**config.mk**
```make
export PLATFORM = asap7
export DESIGN_NAME = video_format_stabilizer
export DESIGN_NICKNAME = d
export VERILOG_FILES = /design/src/rtl/video_fmt_pkg.sv /design/src/rtl/sync_2ff.sv /design/src/rtl/video_format_stabilizer.sv
export SDC_FILE = /design/constraint.sdc
export NUM_CORES = 1
export LEC_CHECK = 0
export ABC_AREA = 0
export CAP_MARGIN = 20
export CORE_UTILIZATION = 42
export CORNER = TC
export DETAILED_ROUTE_END_ITERATION = 7
export DONT_BUFFER_PORTS = 1
export PLACE_DENSITY = 0.62
export SYNTH_ARGS = -nofsm -noshare
export SYNTH_HDL_FRONTEND = slang
export SYNTH_SLANG_ARGS = --single-unit
```
**constraint.sdc**
```tcl
# times in ps, capacitances in fF
create_clock -name clk_50mhz_in -period 425 [get_ports clk_50mhz_in]
set_clock_uncertainty 15 [all_clocks]
set_input_delay 42.5 -clock clk_50mhz_in [delete_from_list [all_inputs] [get_ports clk_50mhz_in]]
set_output_delay 42.5 -clock clk_50mhz_in [all_outputs]
set_load 5 [all_outputs]
```
**src/rtl/video_fmt_pkg.sv**
```systemverilog
// Shared definitions for the video format path: detector format codes and the
// stabiliser lock-state encoding.
`timescale 1ns/1ps
package video_fmt_pkg;

    localparam logic [7:0] FMT_NONE    = 8'h00;
    localparam logic [7:0] FMT_576I50  = 8'h01;
    localparam logic [7:0] FMT_480I60  = 8'h02;
    localparam logic [7:0] FMT_576P50  = 8'h03;
    localparam logic [7:0] FMT_480P60  = 8'h04;
    localparam logic [7:0] FMT_1080I50 = 8'h0B;
    localparam logic [7:0] FMT_1080I60 = 8'h0C;
    localparam logic [7:0] FMT_720P50  = 8'h12;
    localparam logic [7:0] FMT_720P60  = 8'h13;

    typedef enum logic [1:0] {
        IDLE    = 2'd0,
        ACQUIRE = 2'd1,
        LOCKED  = 2'd2
    } stab_state_e;

endpackage

```
**src/rtl/sync_2ff.sv**
```systemverilog
// Parameterised-width two-flop synchroniser for signals arriving from another
// clock domain; output is cleared by the asynchronous reset.
`timescale 1ns/1ps
module sync_2ff #(
    parameter int WIDTH = 1
) (
    input  logic             clk,
    input  logic             reset_n,
    input  logic [WIDTH-1:0] d,
    output logic [WIDTH-1:0] q
);

    logic [WIDTH-1:0] meta;

    // NOTE: clocked state uses non-blocking assignments so every flop samples
    // the pre-edge value of its neighbour, which is what makes this a 2-stage chain.
    always_ff @(posedge clk or negedge reset_n) begin
        if (!reset_n) begin
            meta <= '0;
            q    <= '0;
        end else begin
            meta <= d;
            q    <= meta;
        end
    end

endmodule

```
**src/rtl/video_format_stabilizer.sv**
```systemverilog
// Debounces the detector format code into a locked format with loss/timeout
// handling and a single-entry change-event buffer. Optional sticky overrun
// output is enabled with the FORMAT_OVERRUN_FLAG_EN macro.
`timescale 1ns/1ps
module video_format_stabilizer
    import video_fmt_pkg::*;
#(
    parameter int STABLE_FRAMES  = 4,
    parameter int TIMEOUT_CYCLES = 2_500_000
) (
    input  logic       clk_50mhz_in,
    input  logic       reset_n_in,
    input  logic       vsync_in,
    input  logic       sample_in,
    input  logic [7:0] format_in,
    output logic [7:0] format_out,
    output logic       format_valid_out,
    output logic       event_valid_out,
    input  logic       event_ready_in,
    output logic [7:0] event_format_out
`ifdef FORMAT_OVERRUN_FLAG_EN
    ,
    output logic       overrun_out
`endif
);

    localparam int              CW       = $clog2(STABLE_FRAMES + 1);
    localparam logic [CW-1:0]   LOCK_CNT = CW'(STABLE_FRAMES);
    localparam logic [31:0]     TMO_MAX  = 32'(TIMEOUT_CYCLES);

    logic        vsync_s;
    logic        sample_s;
    logic [7:0]  format_s;
    logic        vsync_d;
    logic        tick;

    stab_state_e state, state_nx;
    logic [7:0]  cand, cand_nx;
    logic [CW-1:0] count, count_nx, run_cnt;
    logic [31:0] tmo, tmo_nx;
    logic [7:0]  fmt_q, fmt_nx;
    logic        loss;
    logic        push;
    logic        ev_valid;
    logic [7:0]  ev_fmt;

    sync_2ff #(.WIDTH(1)) u_sync_vsync (
        .clk(clk_50mhz_in), .reset_n(reset_n_in), .d(vsync_in), .q(vsync_s)
    );
    sync_2ff #(.WIDTH(1)) u_sync_sample (
        .clk(clk_50mhz_in), .reset_n(reset_n_in), .d(sample_in), .q(sample_s)
    );
    sync_2ff #(.WIDTH(8)) u_sync_format (
        .clk(clk_50mhz_in), .reset_n(reset_n_in), .d(format_in), .q(format_s)
    );

    // Loss has priority over any tick in the same cycle.
    assign loss = !sample_s || (tmo == TMO_MAX);
    assign push = (fmt_nx != fmt_q);

    always_comb begin
        // NOTE: every value assigned here gets a default first, so no path
        // through the branches below can infer a latch.
        state_nx = state;
        cand_nx  = cand;
        count_nx = count;
        fmt_nx   = fmt_q;
        tmo_nx   = tmo;
        run_cnt  = '0;

        if (loss) begin
            state_nx = IDLE;
            cand_nx  = FMT_NONE;
            count_nx = '0;
            fmt_nx   = FMT_NONE;
            tmo_nx   = '0;
        end else begin
            if (state == IDLE || tick)
                tmo_nx = '0;
            else if (tmo != TMO_MAX)
                tmo_nx = tmo + 32'd1;

            if (tick && !(state == LOCKED && format_s == fmt_q)) begin
                if (format_s == FMT_NONE) begin
                    // A zero code while acquiring restarts the run; IDLE ignores it.
                    if (state != IDLE)
                        state_nx = ACQUIRE;
                    cand_nx  = FMT_NONE;
                    count_nx = '0;
                end else begin
                    run_cnt  = (state == ACQUIRE && format_s == cand) ? count + 1'b1 : CW'(1);
                    cand_nx  = format_s;
                    count_nx = run_cnt;
                    if (run_cnt == LOCK_CNT) begin
                        state_nx = LOCKED;
                        fmt_nx   = format_s;
                    end else begin
                        state_nx = ACQUIRE;
                    end
                end
            end
        end
    end

    // NOTE: every flop here, payload included, is reset so a pending event
    // cannot survive a reset with stale contents.
    always_ff @(posedge clk_50mhz_in or negedge reset_n_in) begin
        if (!reset_n_in) begin
            vsync_d  <= 1'b0;
            tick     <= 1'b0;
            state    <= IDLE;
            cand     <= FMT_NONE;
            count    <= '0;
            tmo      <= '0;
            fmt_q    <= FMT_NONE;
            ev_valid <= 1'b0;
            ev_fmt   <= FMT_NONE;
        end else begin
            vsync_d  <= vsync_s;
            tick     <= vsync_s && !vsync_d;
            state    <= state_nx;
            cand     <= cand_nx;
            count    <= count_nx;
            tmo      <= tmo_nx;
            fmt_q    <= fmt_nx;
            // A push always wins over acceptance, so valid stays high when both coincide.
            ev_valid <= push || (ev_valid && !event_ready_in);
            if (push)
                ev_fmt <= fmt_nx;
        end
    end

`ifdef FORMAT_OVERRUN_FLAG_EN
    always_ff @(posedge clk_50mhz_in or negedge reset_n_in) begin
        if (!reset_n_in)
            overrun_out <= 1'b0;
        else if (push && ev_valid && !event_ready_in)
            overrun_out <= 1'b1;
    end
`endif

    assign format_out       = fmt_q;
    assign format_valid_out = (state == LOCKED);
    assign event_valid_out  = ev_valid;
    assign event_format_out = ev_fmt;

endmodule
```
==> results of run 1 <==
[cells in the final DEF (no fill, tap or decap), drive strengths merged, types with 6 or more instances in the layout]
cell type	instances
AOI22	6
BUF	87
AO21	12
OR3	17
OA211	18
DFFASRHQN	84
OR4	6
OR5	9
INV	50
TIEHI	84
AND2	10
NAND2	41
AND4	8
AND3	37
XOR2	12
OR2	14
OAI21	8
[metrics by stage]
stage	setup TNS, ps	instances	worst slack (ps)	total power, W	instance area, um^2
finish	0	611	5.547	0.0003272	70.99
global route	-0.8611	611	-0.6729	0.0003386	70.99
CTS	0	608	1.591	0.0003289	70.55
detailed placement	0	544	0.8814	0.0001831	65.20
global placement	0	544	8.684	0.0001829	65.20
floorplan	-35.98	448	-23.21	0.0001794	61.54
[registers in the layout, summed over array words and instances, names as in the netlist]
register,cells
state,2
u_sync_format.meta,8
event_format_out,8
u_sync_sample.q,1
u_sync_sample.meta,1
u_sync_vsync.meta,1
u_sync_vsync.q,1
vsync_d,1
tick,1
tmo,32
count,3
u_sync_format.q,8
format_out,8
cand,8
event_valid_out,1
[per-layer routing]
metal	share of wire, %	track usage [%]
M7	0	0
M6	0	0
M5	2.6	2.477
M4	7.6	1.852
M3	49	14.14
M2	41	17.80
[final timing paths]
| kind | from | endpoint | depth (start not counted) |
|---|---|---|---|
| setup / recovery | u_sync_format.q[5]$_DFF_PN0_ | event_format_out[1]$_DFFE_PN0P_ | 8 |
| max in group asynchronous | reset_n_in | tmo[29]$_DFF_PN0_ | 3 |
| hold / removal | reset_n_in | format_out[1]$_DFF_PN0_ | 3 |
| setup reg to reg | u_sync_format.q[5]$_DFF_PN0_ | event_format_out[1]$_DFFE_PN0P_ | 8 |
| min in group clk_50mhz_in | vsync_in | u_sync_vsync.meta$_DFF_PN0_ | 4 |
| hold reg to reg | u_sync_format.meta[3]$_DFF_PN0_ | u_sync_format.q[3]$_DFF_PN0_ | 1 |
[repair_timing]
action | CTS | global route
setup buffers | 3 | 2
hold endpoints to repair | 95 | 0
cloned | 0 | 1
hold buffers | 46 | 0
endpoints found under the setup margin | 9 | 9
pin swaps | 0 | 3
[cell type report]
cell class	instances	area, um^2
tie	84	3.674
tap	86	2.508
timing repair buffer	78	6.415
sequential	84	31.84
multi-input combinational	220	23.09
fill	661	64.43
inverter	44	1.925
clock buffer	9	0.9185
clock inverter	6	0.6124
[cells by family (layout without fill, tap and decap cells)]
family / Yosys count / count (layout) / synth area share, %
DFF: 84 / 84 / 54.98
xor gates and xnor gates: 14 / 14 / 3.877
other: 1 / 84 / 0.07553
AOI/OAI and AO/OA: 56 / 56 / 11.66
buffers and inverters: 61 / 137 / 5.514
and+or+nand+nor: 149 / 150 / 23.89
[worst reg2reg max path, stage delays in order (launching register included)]
cell and delay, ps:
DFFASRHQNx1 78, XOR2x2 36, OR5x1 48, OR3x1 37, OR3x1 38, OR5x1 50
AND5x2 45, NAND2x1 30, AO21x1 25
[power groups by stage]
| stage | Clock (W) | Combinational (W) | Sequential (W) |
|---|---|---|---|
| after floorplan | 0 | 0.0000222 | 0.000157 |
| after global placement | 0 | 0.0000256 | 0.000157 |
| after detailed placement | 0 | 0.0000257 | 0.000157 |
| after CTS | 0.000138 | 0.0000386 | 0.000152 |
| after global routing | 0.000144 | 0.0000415 | 0.000153 |
| final | 0.000136 | 0.0000390 | 0.000152 |
==> flow_metrics.env, run 1 <==
export IMPL_grt_max_degree=85
export IMPL_cpPeakStageDelay_ps=78
export IMPL_cp_num_buf_inv=0
export IMPL_synth_top_cell_area_share_pct=54.98
export IMPL_synth_cell_type_count=33
export IMPL_slew_viol_final=0
export IMPL_p_leak_nw=49.07
export IMPL_cts_sinks=84
export IMPL_cts_buffers_inserted=9
export IMPL_cp_end_kind="flop"
export IMPL_ys_seq_elements=84
export IMPL_diodes=0
export IMPL_async_flop_share_pct=100.0
export IMPL_setup_viol=0
export IMPL_internal_power_w=0.0002123
export IMPL_synth_area_top_cells="DFFASRHQNx1, NAND2x1, AND3x1"
export IMPL_chipWidth_um=13.74
export IMPL_crit_path_max_fanout=10
export IMPL_initial_utilization_pct=42.77
export IMPL_yosysMostFrequentCell="DFFASRHQNx1"
export IMPL_rrSetupSlack_ps=6
export IMPL_port_buffers=0
export IMPL_tritoncts="built"
export IMPL_grt_use_total_pct=7.368
export IMPL_crit_required_ps=459
export IMPL_worst_slew_pin_slew_ps=124.7
export IMPL_hold_path_class="input pin to async pin"
export IMPL_wl_m2_um=456
export IMPL_p_sw_share_pct=35.12
export IMPL_die_h_um=13.74
export IMPL_maxCapViolCount=0
export IMPL_grt_pass1_wl_mm=1.798
export IMPL_p_comb_share_pct=11.9
export IMPL_yosysTopAreaCell="DFFASRHQNx1"
export IMPL_globalRouteOverflowTotal=0
export IMPL_final_nets=534
export IMPL_route_detailed_drc=0
export IMPL_p_switching_w=0.0001149
export IMPL_clk_latency_ps=67
export IMPL_grt_pass1_vias=3649
export IMPL_wl_m4_um=85
export IMPL_crit_arrival_ps=454
export IMPL_min_period_ps=419.5
export IMPL_outcome="complete, no violations"
export IMPL_io_pins=31
export IMPL_ys_flop_type="DFFASRHQNx1"
export IMPL_dieArea_um2=188.8
export IMPL_wl_m3_um=549
export IMPL_ys_seq_area_share_pct=54.98
export IMPL_place_hpwl_um=779.4
export IMPL_drtAntennaViolNets=0
export IMPL_syn_area_per_cell_um2=0.1587
export IMPL_yosysWarnings=1
export IMPL_hold_slack_ps=3.340
export IMPL_finalHoldViolCount=0
export IMPL_synthesis_area_um2=57.91
export IMPL_drive_gt1_share_pct=29.71
export IMPL_wl_per_cell_um=1.835
export IMPL_drt_wl_total_mm=1.121
export IMPL_slew_headroom_pct=61.04
export IMPL_initialDrtViolationCount=71
export IMPL_cp_top_family="simple AND/OR/NAND/NOR gates"
export IMPL_coreArea_um2=135.4
export IMPL_irDropWorstVdd_v=0.002500
export IMPL_cp_slowest_cell="DFFASRHQNx1"
export IMPL_num_vias=3996
export IMPL_cts_max_level=3
export IMPL_fin_crit_sh_pct=98.69
export IMPL_pwr_share_clk_pct=41.5
export IMPL_place_gp_congestion=0.5708
export IMPL_clockBufferDepth=2
export IMPL_critical_path_class="flop to flop"
export IMPL_num_rows=43
export IMPL_cp_start_kind="flop"
export IMPL_powerDensity_nw_per_um2=4609
export IMPL_drt_pass1_iter_count=4
export IMPL_seqPwrFrac_pct=46.6
export IMPL_synth_common_cells="DFFASRHQNx1, INVx1, NAND2x1"
export IMPL_postSynthCellCount=365
export IMPL_root_buffer="BUFx4"
export IMPL_fin_util_pct=52.42
export IMPL_crit_chain="XOR2x2 > OR5x1 > OR3x1 > OR3x1 > OR5x1 > AND5x2 > NAND2x1 > AO21x1"
export IMPL_via_per_inst=6.540
export IMPL_syn_to_final_growth_pct=22.58
export IMPL_timing_fmax_ghz=2.384
export IMPL_clk_pin_slew_worst_paths_ps=30
Note: power is estimated with default switching activity, not from simulation.
==> run 2: changes to the inputs <==
--- a/config.mk
+++ b/config.mk
@@ -9,9 +9,11 @@
 export CAP_MARGIN = 20
 export CORE_UTILIZATION = 42
 export CORNER = TC
+export CTS_BUF_LIST = BUFx8_ASAP7_75t_R
 export DETAILED_ROUTE_END_ITERATION = 7
 export DONT_BUFFER_PORTS = 1
 export PLACE_DENSITY = 0.62
+export SLEW_MARGIN = 10
 export SYNTH_ARGS = -nofsm -noshare
 export SYNTH_HDL_FRONTEND = slang
 export SYNTH_SLANG_ARGS = --single-unit
==> run 2 against run 1 <==
  * First-iteration DRC count rose by 2.8%
  * Worst hold slack better by 2.1 ps
  * Die area unchanged
  * Largest cell class unchanged
==> flow_metrics.env, run 2 (synthesis gave the netlist of run 1 again) <==
export IMPL_finalHoldViolCount=0
export IMPL_seqPwrFrac_pct=42.3
export IMPL_fin_crit_sh_pct=97.58
export IMPL_irDropWorstVdd_v=0.002591
export IMPL_final_nets=522
export IMPL_multi_input_area_um2=23.15
export IMPL_diodes=0
export IMPL_num_vias=3893
export IMPL_grt_setup_unrepaired="false"
export IMPL_powerDensity_nw_per_um2=5124
export IMPL_io_pins=31
export IMPL_fin_area_um2=70.77
export IMPL_crit_arrival_ps=449
export IMPL_drt_wl_total_mm=1.090
export IMPL_crit_path_max_fanout=7
export IMPL_p_sw_share_pct=32.31
export IMPL_crit_required_ps=459
export IMPL_root_buffer="BUFx8"
export IMPL_place_gp_congestion=0.5708
export IMPL_grt_pass1_wl_mm=1.773
export IMPL_maxCapViolCount=0
export IMPL_wl_per_cell_um=1.820
export IMPL_hold_path_class="input pin to flop"
export IMPL_wl_m3_um=535
export IMPL_drt_pass1_iter_count=4
export IMPL_slew_viol_final=0
export IMPL_min_period_ps=414.7
export IMPL_timing_fmax_ghz=2.411
export IMPL_grt_use_total_pct=7.250
export IMPL_p_comb_share_pct=10.2
export IMPL_m4_usage_pct=1.811
export IMPL_syn_to_final_growth_pct=22.20
export IMPL_final_cell_mix="DFFASRHQNx1, TIEHIx1, INVx1"
export IMPL_outcome="complete, no violations"
export IMPL_cts_buffers_inserted=9
export IMPL_chipWidth_um=13.74
export IMPL_largest_reg_flops=32
export IMPL_wl_m2_um=445
export IMPL_coreArea_um2=135.4
export IMPL_m2_usage_pct=17.40
export IMPL_seqCellArea_um2=31.84
export IMPL_clk_pin_slew_worst_paths_ps=19
export IMPL_tritoncts="built"
export IMPL_place_area_um2=65.20
export IMPL_port_buffers=0
export IMPL_slew_headroom_pct=58.80
export IMPL_grt_pass1_vias=3574
export IMPL_fin_util_pct=52.26
export IMPL_critical_path_class="flop to flop"
export IMPL_die_h_um=13.74
export IMPL_cp_end_kind="flop"
export IMPL_p_switching_w=0.0001172
export IMPL_regMostFlops="tmo"
export IMPL_dieArea_um2=188.8
export IMPL_wl_m4_um=84
export IMPL_grt_busiest_layer="M2"
export IMPL_cp_start_kind="flop"
export IMPL_fillers=663
export IMPL_grt_max_degree=85
export IMPL_clk_latency_ps=55
export IMPL_use_m3_pct=14.14
export IMPL_globalRouteOverflowTotal=0
export IMPL_p_leak_nw=49.32
export IMPL_drtAntennaViolNets=0
export IMPL_setup_viol=0
export IMPL_clockBufferDepth=2
export IMPL_num_rows=43
export IMPL_drive_gt1_share_pct=28.27
export IMPL_place_hpwl_um=779.4
export IMPL_route_detailed_drc=0
export IMPL_via_per_inst=6.499
export IMPL_cts_max_level=3
export IMPL_cts_sinks=84
export IMPL_internal_power_w=0.0002454
export IMPL_pwr_share_clk_pct=47.5
export IMPL_initial_utilization_pct=42.77
export IMPL_worst_slew_pin_slew_ps=131.8
export IMPL_initialDrtViolationCount=73
## run 2: cell count changes in the layout (fill, tap and decap cells not counted)
cell / previous run / this run
BUFx2: 44 / 34
BUFx4: 9 / 0
BUFx8: 2 / 10
BUFx3: 31 / 29
BUFx6f: 1 / 2
NAND2x1: 40 / 39
NAND2x2: 1 / 2
## run 2: cell type report
cell class	count	area share (%)
Inverter	44	2.719
Timing Repair Buffer	66	7.746
Clock inverter	6	0.8653
Tie cell	84	5.192
Tap cell	86	3.543
Clock buffer	9	2.225
Multi-Input combinational cell	220	32.72
Sequential cell	84	44.99
## run 2: metal layers
layer	share of wire, %	vias up
M5	2.2	0
M3	49	193
M4	7.7	26
M6	0	0
M2	41	2220
M7	0	-
M1	-	1454
## run 2: what timing repair did
action	CTS	global route
gates cloned	1	0
hold buffers	34	1
endpoints found under the setup margin	8	4
hold endpoints to repair	95	1
setup buffers	0	4
pin swaps	3	2
## run 2: through the flow
| step | TNS [ps] | worst slack (ps) | total power (W) | hold slack (ps) | instances |
|---|---|---|---|---|---|
| 6_report | 0 | 10.26 | 0.0003626 | 5.447 | 599 |
| 3_5_place_dp | 0 | 0.8814 | 0.0001831 | 7.775 | 544 |
| 2_1_floorplan | -35.98 | -23.21 | 0.0001794 | 6.337 | 448 |
| 3_3_place_gp | 0 | 8.684 | 0.0001829 | 7.840 | 544 |
| 4_1_cts | 0 | 3.183 | 0.0003639 | 2.438 | 594 |
| 5_1_grt | 0 | 0.1641 | 0.0003739 | 2.582 | 599 |
## run 2: final timing paths
kind | start | slack (ps) | to | cells after the start
setup / recovery | u_sync_format.q[0]$_DFF_PN0_ | 10 | event_format_out[7]$_DFFE_PN0P_ | 10
hold / removal | format_in[0] | 5 | u_sync_format.meta[0]$_DFF_PN0_ | 3
setup reg to reg | u_sync_format.q[0]$_DFF_PN0_ | 10 | event_format_out[7]$_DFFE_PN0P_ | 10
hold reg to reg | u_sync_format.meta[3]$_DFF_PN0_ | 29 | u_sync_format.q[3]$_DFF_PN0_ | 1
max in group asynchronous | reset_n_in | 337 | tmo[23]$_DFF_PN0_ | 3
min in group asynchronous | reset_n_in | 12 | format_out[1]$_DFF_PN0_ | 3
## run 2: critical path: stages (launching register included)
cell and delay, ps:
DFFASRHQNx1 66, BUFx3 30, AND4x1 22, AND2x2 23, OR5x1 47, OR5x1 69, OAI21x1 29, AOI22x1 35
BUFx6f 31, AND3x1 18, AO21x1 22
## run 2: power by group through the flow
stage	sequential [W]	combinational, W	clock (W)
6_report	0.000153	0.0000370	0.000172
5_1_grt	0.000153	0.0000394	0.000181
4_1_cts	0.000154	0.0000356	0.000175
3_5_place_dp	0.000157	0.0000257	0
3_3_place_gp	0.000157	0.0000256	0
2_1_floorplan	0.000157	0.0000222	0
==> run 3: changes to the inputs <==
--- a/config.mk
+++ b/config.mk
@@ -7,13 +7,16 @@
 export LEC_CHECK = 0
 export ABC_AREA = 0
 export CAP_MARGIN = 20
+export CORE_ASPECT_RATIO = 1.2
 export CORE_UTILIZATION = 42
 export CORNER = TC
 export CTS_BUF_LIST = BUFx8_ASAP7_75t_R
 export DETAILED_ROUTE_END_ITERATION = 7
 export DONT_BUFFER_PORTS = 1
-export PLACE_DENSITY = 0.62
+export PLACE_DENSITY = 0.6
 export SLEW_MARGIN = 10
 export SYNTH_ARGS = -nofsm -noshare
 export SYNTH_HDL_FRONTEND = slang
+export SYNTH_HIERARCHICAL = 1
+export SYNTH_MINIMUM_KEEP_SIZE = 0
 export SYNTH_SLANG_ARGS = --single-unit
==> constraint.sdc (replaced) <==
# times in ps, capacitances in fF
create_clock -name clk_50mhz_in -period 420 [get_ports clk_50mhz_in]
set_clock_uncertainty 15 [all_clocks]
set_input_delay 42 -clock clk_50mhz_in [delete_from_list [all_inputs] [get_ports clk_50mhz_in]]
set_output_delay 42 -clock clk_50mhz_in [all_outputs]
set_load 5 [all_outputs]
==> run 3 against run 2 <==
  * Sequential power is essentially flat
  * Die area grew 1.7%
  * Utilization shrank 0.47 points
  * Maximum frequency grew 1.5%
  * Combinational power shrank 2%
  * Area after synthesis grew 1.8%
==> flow_metrics.env, run 3 <==
export IMPL_yosysTopAreaCell="DFFASRHQNx1"
export IMPL_die_h_um=14.98
export IMPL_worst_slew_pin_slew_ps=179.1
export IMPL_num_vias=3779
export IMPL_place_hpwl_um=718.4
export IMPL_fin_crit_sh_pct=97.30
export IMPL_timing_fmax_ghz=2.447
export IMPL_grt_max_degree=85
export IMPL_crit_arrival_ps=431
export IMPL_cts_max_level=3
export IMPL_async_flop_share_pct=100.0
export IMPL_drt_wl_total_mm=1.019
export IMPL_outcome="complete, no violations"
export IMPL_clockBufferDepth=2
export IMPL_yosysMostFrequentCell="DFFASRHQNx1"
export IMPL_fin_area_um2=70.63
export IMPL_num_rows=47
export IMPL_port_buffers=0
export IMPL_grt_pass1_vias=3533
export IMPL_via_per_inst=6.309
export IMPL_multi_input_area_um2=23.14
export IMPL_synthesis_area_um2=58.96
export IMPL_placed_cells=548
export IMPL_crit_required_ps=442
export IMPL_grt_setup_unrepaired="false"
export IMPL_yosysWarnings=35
export IMPL_fillers=715
export IMPL_maxCapViolCount=0
export IMPL_dieArea_um2=192.0
export IMPL_finalNonFillerCells=599
export IMPL_cts_sinks=84
export IMPL_io_pins=31
export IMPL_drtAntennaViolNets=0
export IMPL_finalHoldViolCount=0
export IMPL_synth_area_top_cells="DFFASRHQNx1, NAND2x1, XOR2x2"
export IMPL_wl_per_cell_um=1.701
export IMPL_diodes=0
export IMPL_slew_viol_final=0
export IMPL_initial_utilization_pct=43.24
export IMPL_seqCellArea_um2=31.84
export IMPL_clk_pin_slew_worst_paths_ps=17
export IMPL_largest_reg_flops=32
export IMPL_cp_start_kind="flop"
export IMPL_place_gp_congestion=0.5106
export IMPL_tritoncts="built"
export IMPL_place_area_um2=65.67
export IMPL_min_period_ps=408.7
export IMPL_ys_seq_elements=84
export IMPL_grt_use_total_pct=6.650
export IMPL_drive_gt1_share_pct=32.87
export IMPL_fin_util_pct=51.79
export IMPL_grt_pass1_wl_mm=1.653
export IMPL_critical_path_class="flop to flop"
export IMPL_cp_end_kind="flop"
export IMPL_final_nets=514
export IMPL_slew_headroom_pct=44.04
export IMPL_cts_buffers_inserted=9
export IMPL_globalRouteOverflowTotal=0
export IMPL_route_detailed_drc=0
export IMPL_initialDrtViolationCount=109
export IMPL_syn_to_final_growth_pct=19.78
export IMPL_regMostFlops="tmo"
export IMPL_ys_seq_area_share_pct=54.01
export IMPL_synth_top_cell_area_share_pct=54.01
export IMPL_ys_flop_type="DFFASRHQNx1"
export IMPL_coreArea_um2=136.4
export IMPL_chipWidth_um=12.82
export IMPL_synth_cell_type_count=32
export IMPL_synth_common_cells="DFFASRHQNx1, NAND2x1, INVx1"
export IMPL_p_leak_nw=49.07
export IMPL_final_cell_mix="DFFASRHQNx1, TIEHIx1, NAND2x1, BUFx2, INVx1"
export IMPL_clk_latency_ps=54
export IMPL_postSynthCellCount=372
export IMPL_drt_pass1_iter_count=3
export IMPL_hold_path_class="input pin to async pin"
export IMPL_syn_area_per_cell_um2=0.1585
export IMPL_crit_path_max_fanout=5
export IMPL_irDropWorstVdd_v=0.002353
export IMPL_powerDensity_nw_per_um2=5194
export IMPL_setup_viol=0
export IMPL_root_buffer="BUFx8"
## run 3: cell count changes after synthesis, sizes merged, moves of 4 or more
cell	before	now
OA21	1	12
XOR2	12	17
AND4	8	16
NAND2	40	34
OAI21	8	4
AOI22	6	1
AND3	37	27
OR4	6	12
## run 3: power by group
| part | switching (W) | internal [W] |
|---|---|---|
| Sequential | 0.00000415 | 0.000151 |
| Combinational | 0.0000215 | 0.0000149 |
| Clock | 0.0000825 | 0.0000923 |
| Total | 0.000108 | 0.000259 |
## run 3: kinds of logic after synthesis
family | Yosys count | synth area share (%)
AO/OA/AOI/OAI | 56 | 10.88
XOR/XNOR | 17 | 4.624
buffers and inverters | 63 | 6.454
flip-flops | 84 | 54.01
other | 4 | 0.2967
AND/OR/NAND/NOR | 148 | 23.74
## run 3: worst paths after layout
| kind | to | from | slack, ps | cells past startpoint |
|---|---|---|---|---|
| worst max-delay path | tmo[31]$_DFF_PN0_ | tmo[4]$_DFF_PN0_ | 11 | 8 |
| worst min-delay path | event_valid_out$_DFF_PN0_ | reset_n_in | 7 | 3 |
| min in group clk_50mhz_in | u_sync_sample/meta$_DFF_PN0_ | sample_in | 7 | 3 |
| worst min register to register | u_sync_sample/q$_DFF_PN0_ | u_sync_sample/meta$_DFF_PN0_ | 34 | 1 |
| max in group asynchronous | u_sync_format/q[5]$_DFF_PN0_ | reset_n_in | 319 | 3 |
| worst max register to register | tmo[31]$_DFF_PN0_ | tmo[4]$_DFF_PN0_ | 11 | 8 |
## run 3: layout make-up
type | count | share of cell area, %
sequential | 84 | 45.09
multi-input combinational | 221 | 32.76
timing repair buffer | 54 | 6.193
tie | 84 | 5.202
tap | 94 | 3.881
inverter | 47 | 3.737
clock buffer | 11 | 2.725
clock inverter | 4 | 0.4129
## run 3: what timing repair did
| item | 4_1_cts | 5_1_grt |
|---|---|---|
| setup buffers | 0 | 1 |
| endpoints found under the hold margin | 95 | 5 |
| setup endpoints to repair | 0 | 1 |
| hold buffers | 34 | 1 |
## run 3: metrics by stage
stage                     hold WS, ps  setup WS (ps)  setup TNS (ps)  power [W]
after floorplan                 5.837         -16.41          -22.34  0.0001832
after global placement          7.473          14.59               0  0.0001852
after detailed placement        7.793          10.35               0  0.0001853
after CTS                       4.126          8.816               0  0.0003692
after global routing            4.524        0.05659               0  0.0003797
final                           6.600          11.34               0  0.0003668
## run 3: per-layer routing
layer / GRT usage [%] / vias to the layer above / wire, um
M5: 2.193 / 0 / 28
M2: 14.72 / 2150 / 395
M4: 1.681 / 30 / 59
M6: 0 / 0 / 0
M1: - / 1444 / -
M3: 13.85 / 155 / 535
M7: 0 / - / 0
## run 3: critical path, cell delays in order (launching register included)
cell,delay [ps]
DFFASRHQNx1,60
OR5x1,62
OR5x1,55
OR4x2,50
BUFx3,25
OR2x2,29
OR4x1,41
XOR2x2,35
AND2x2,19
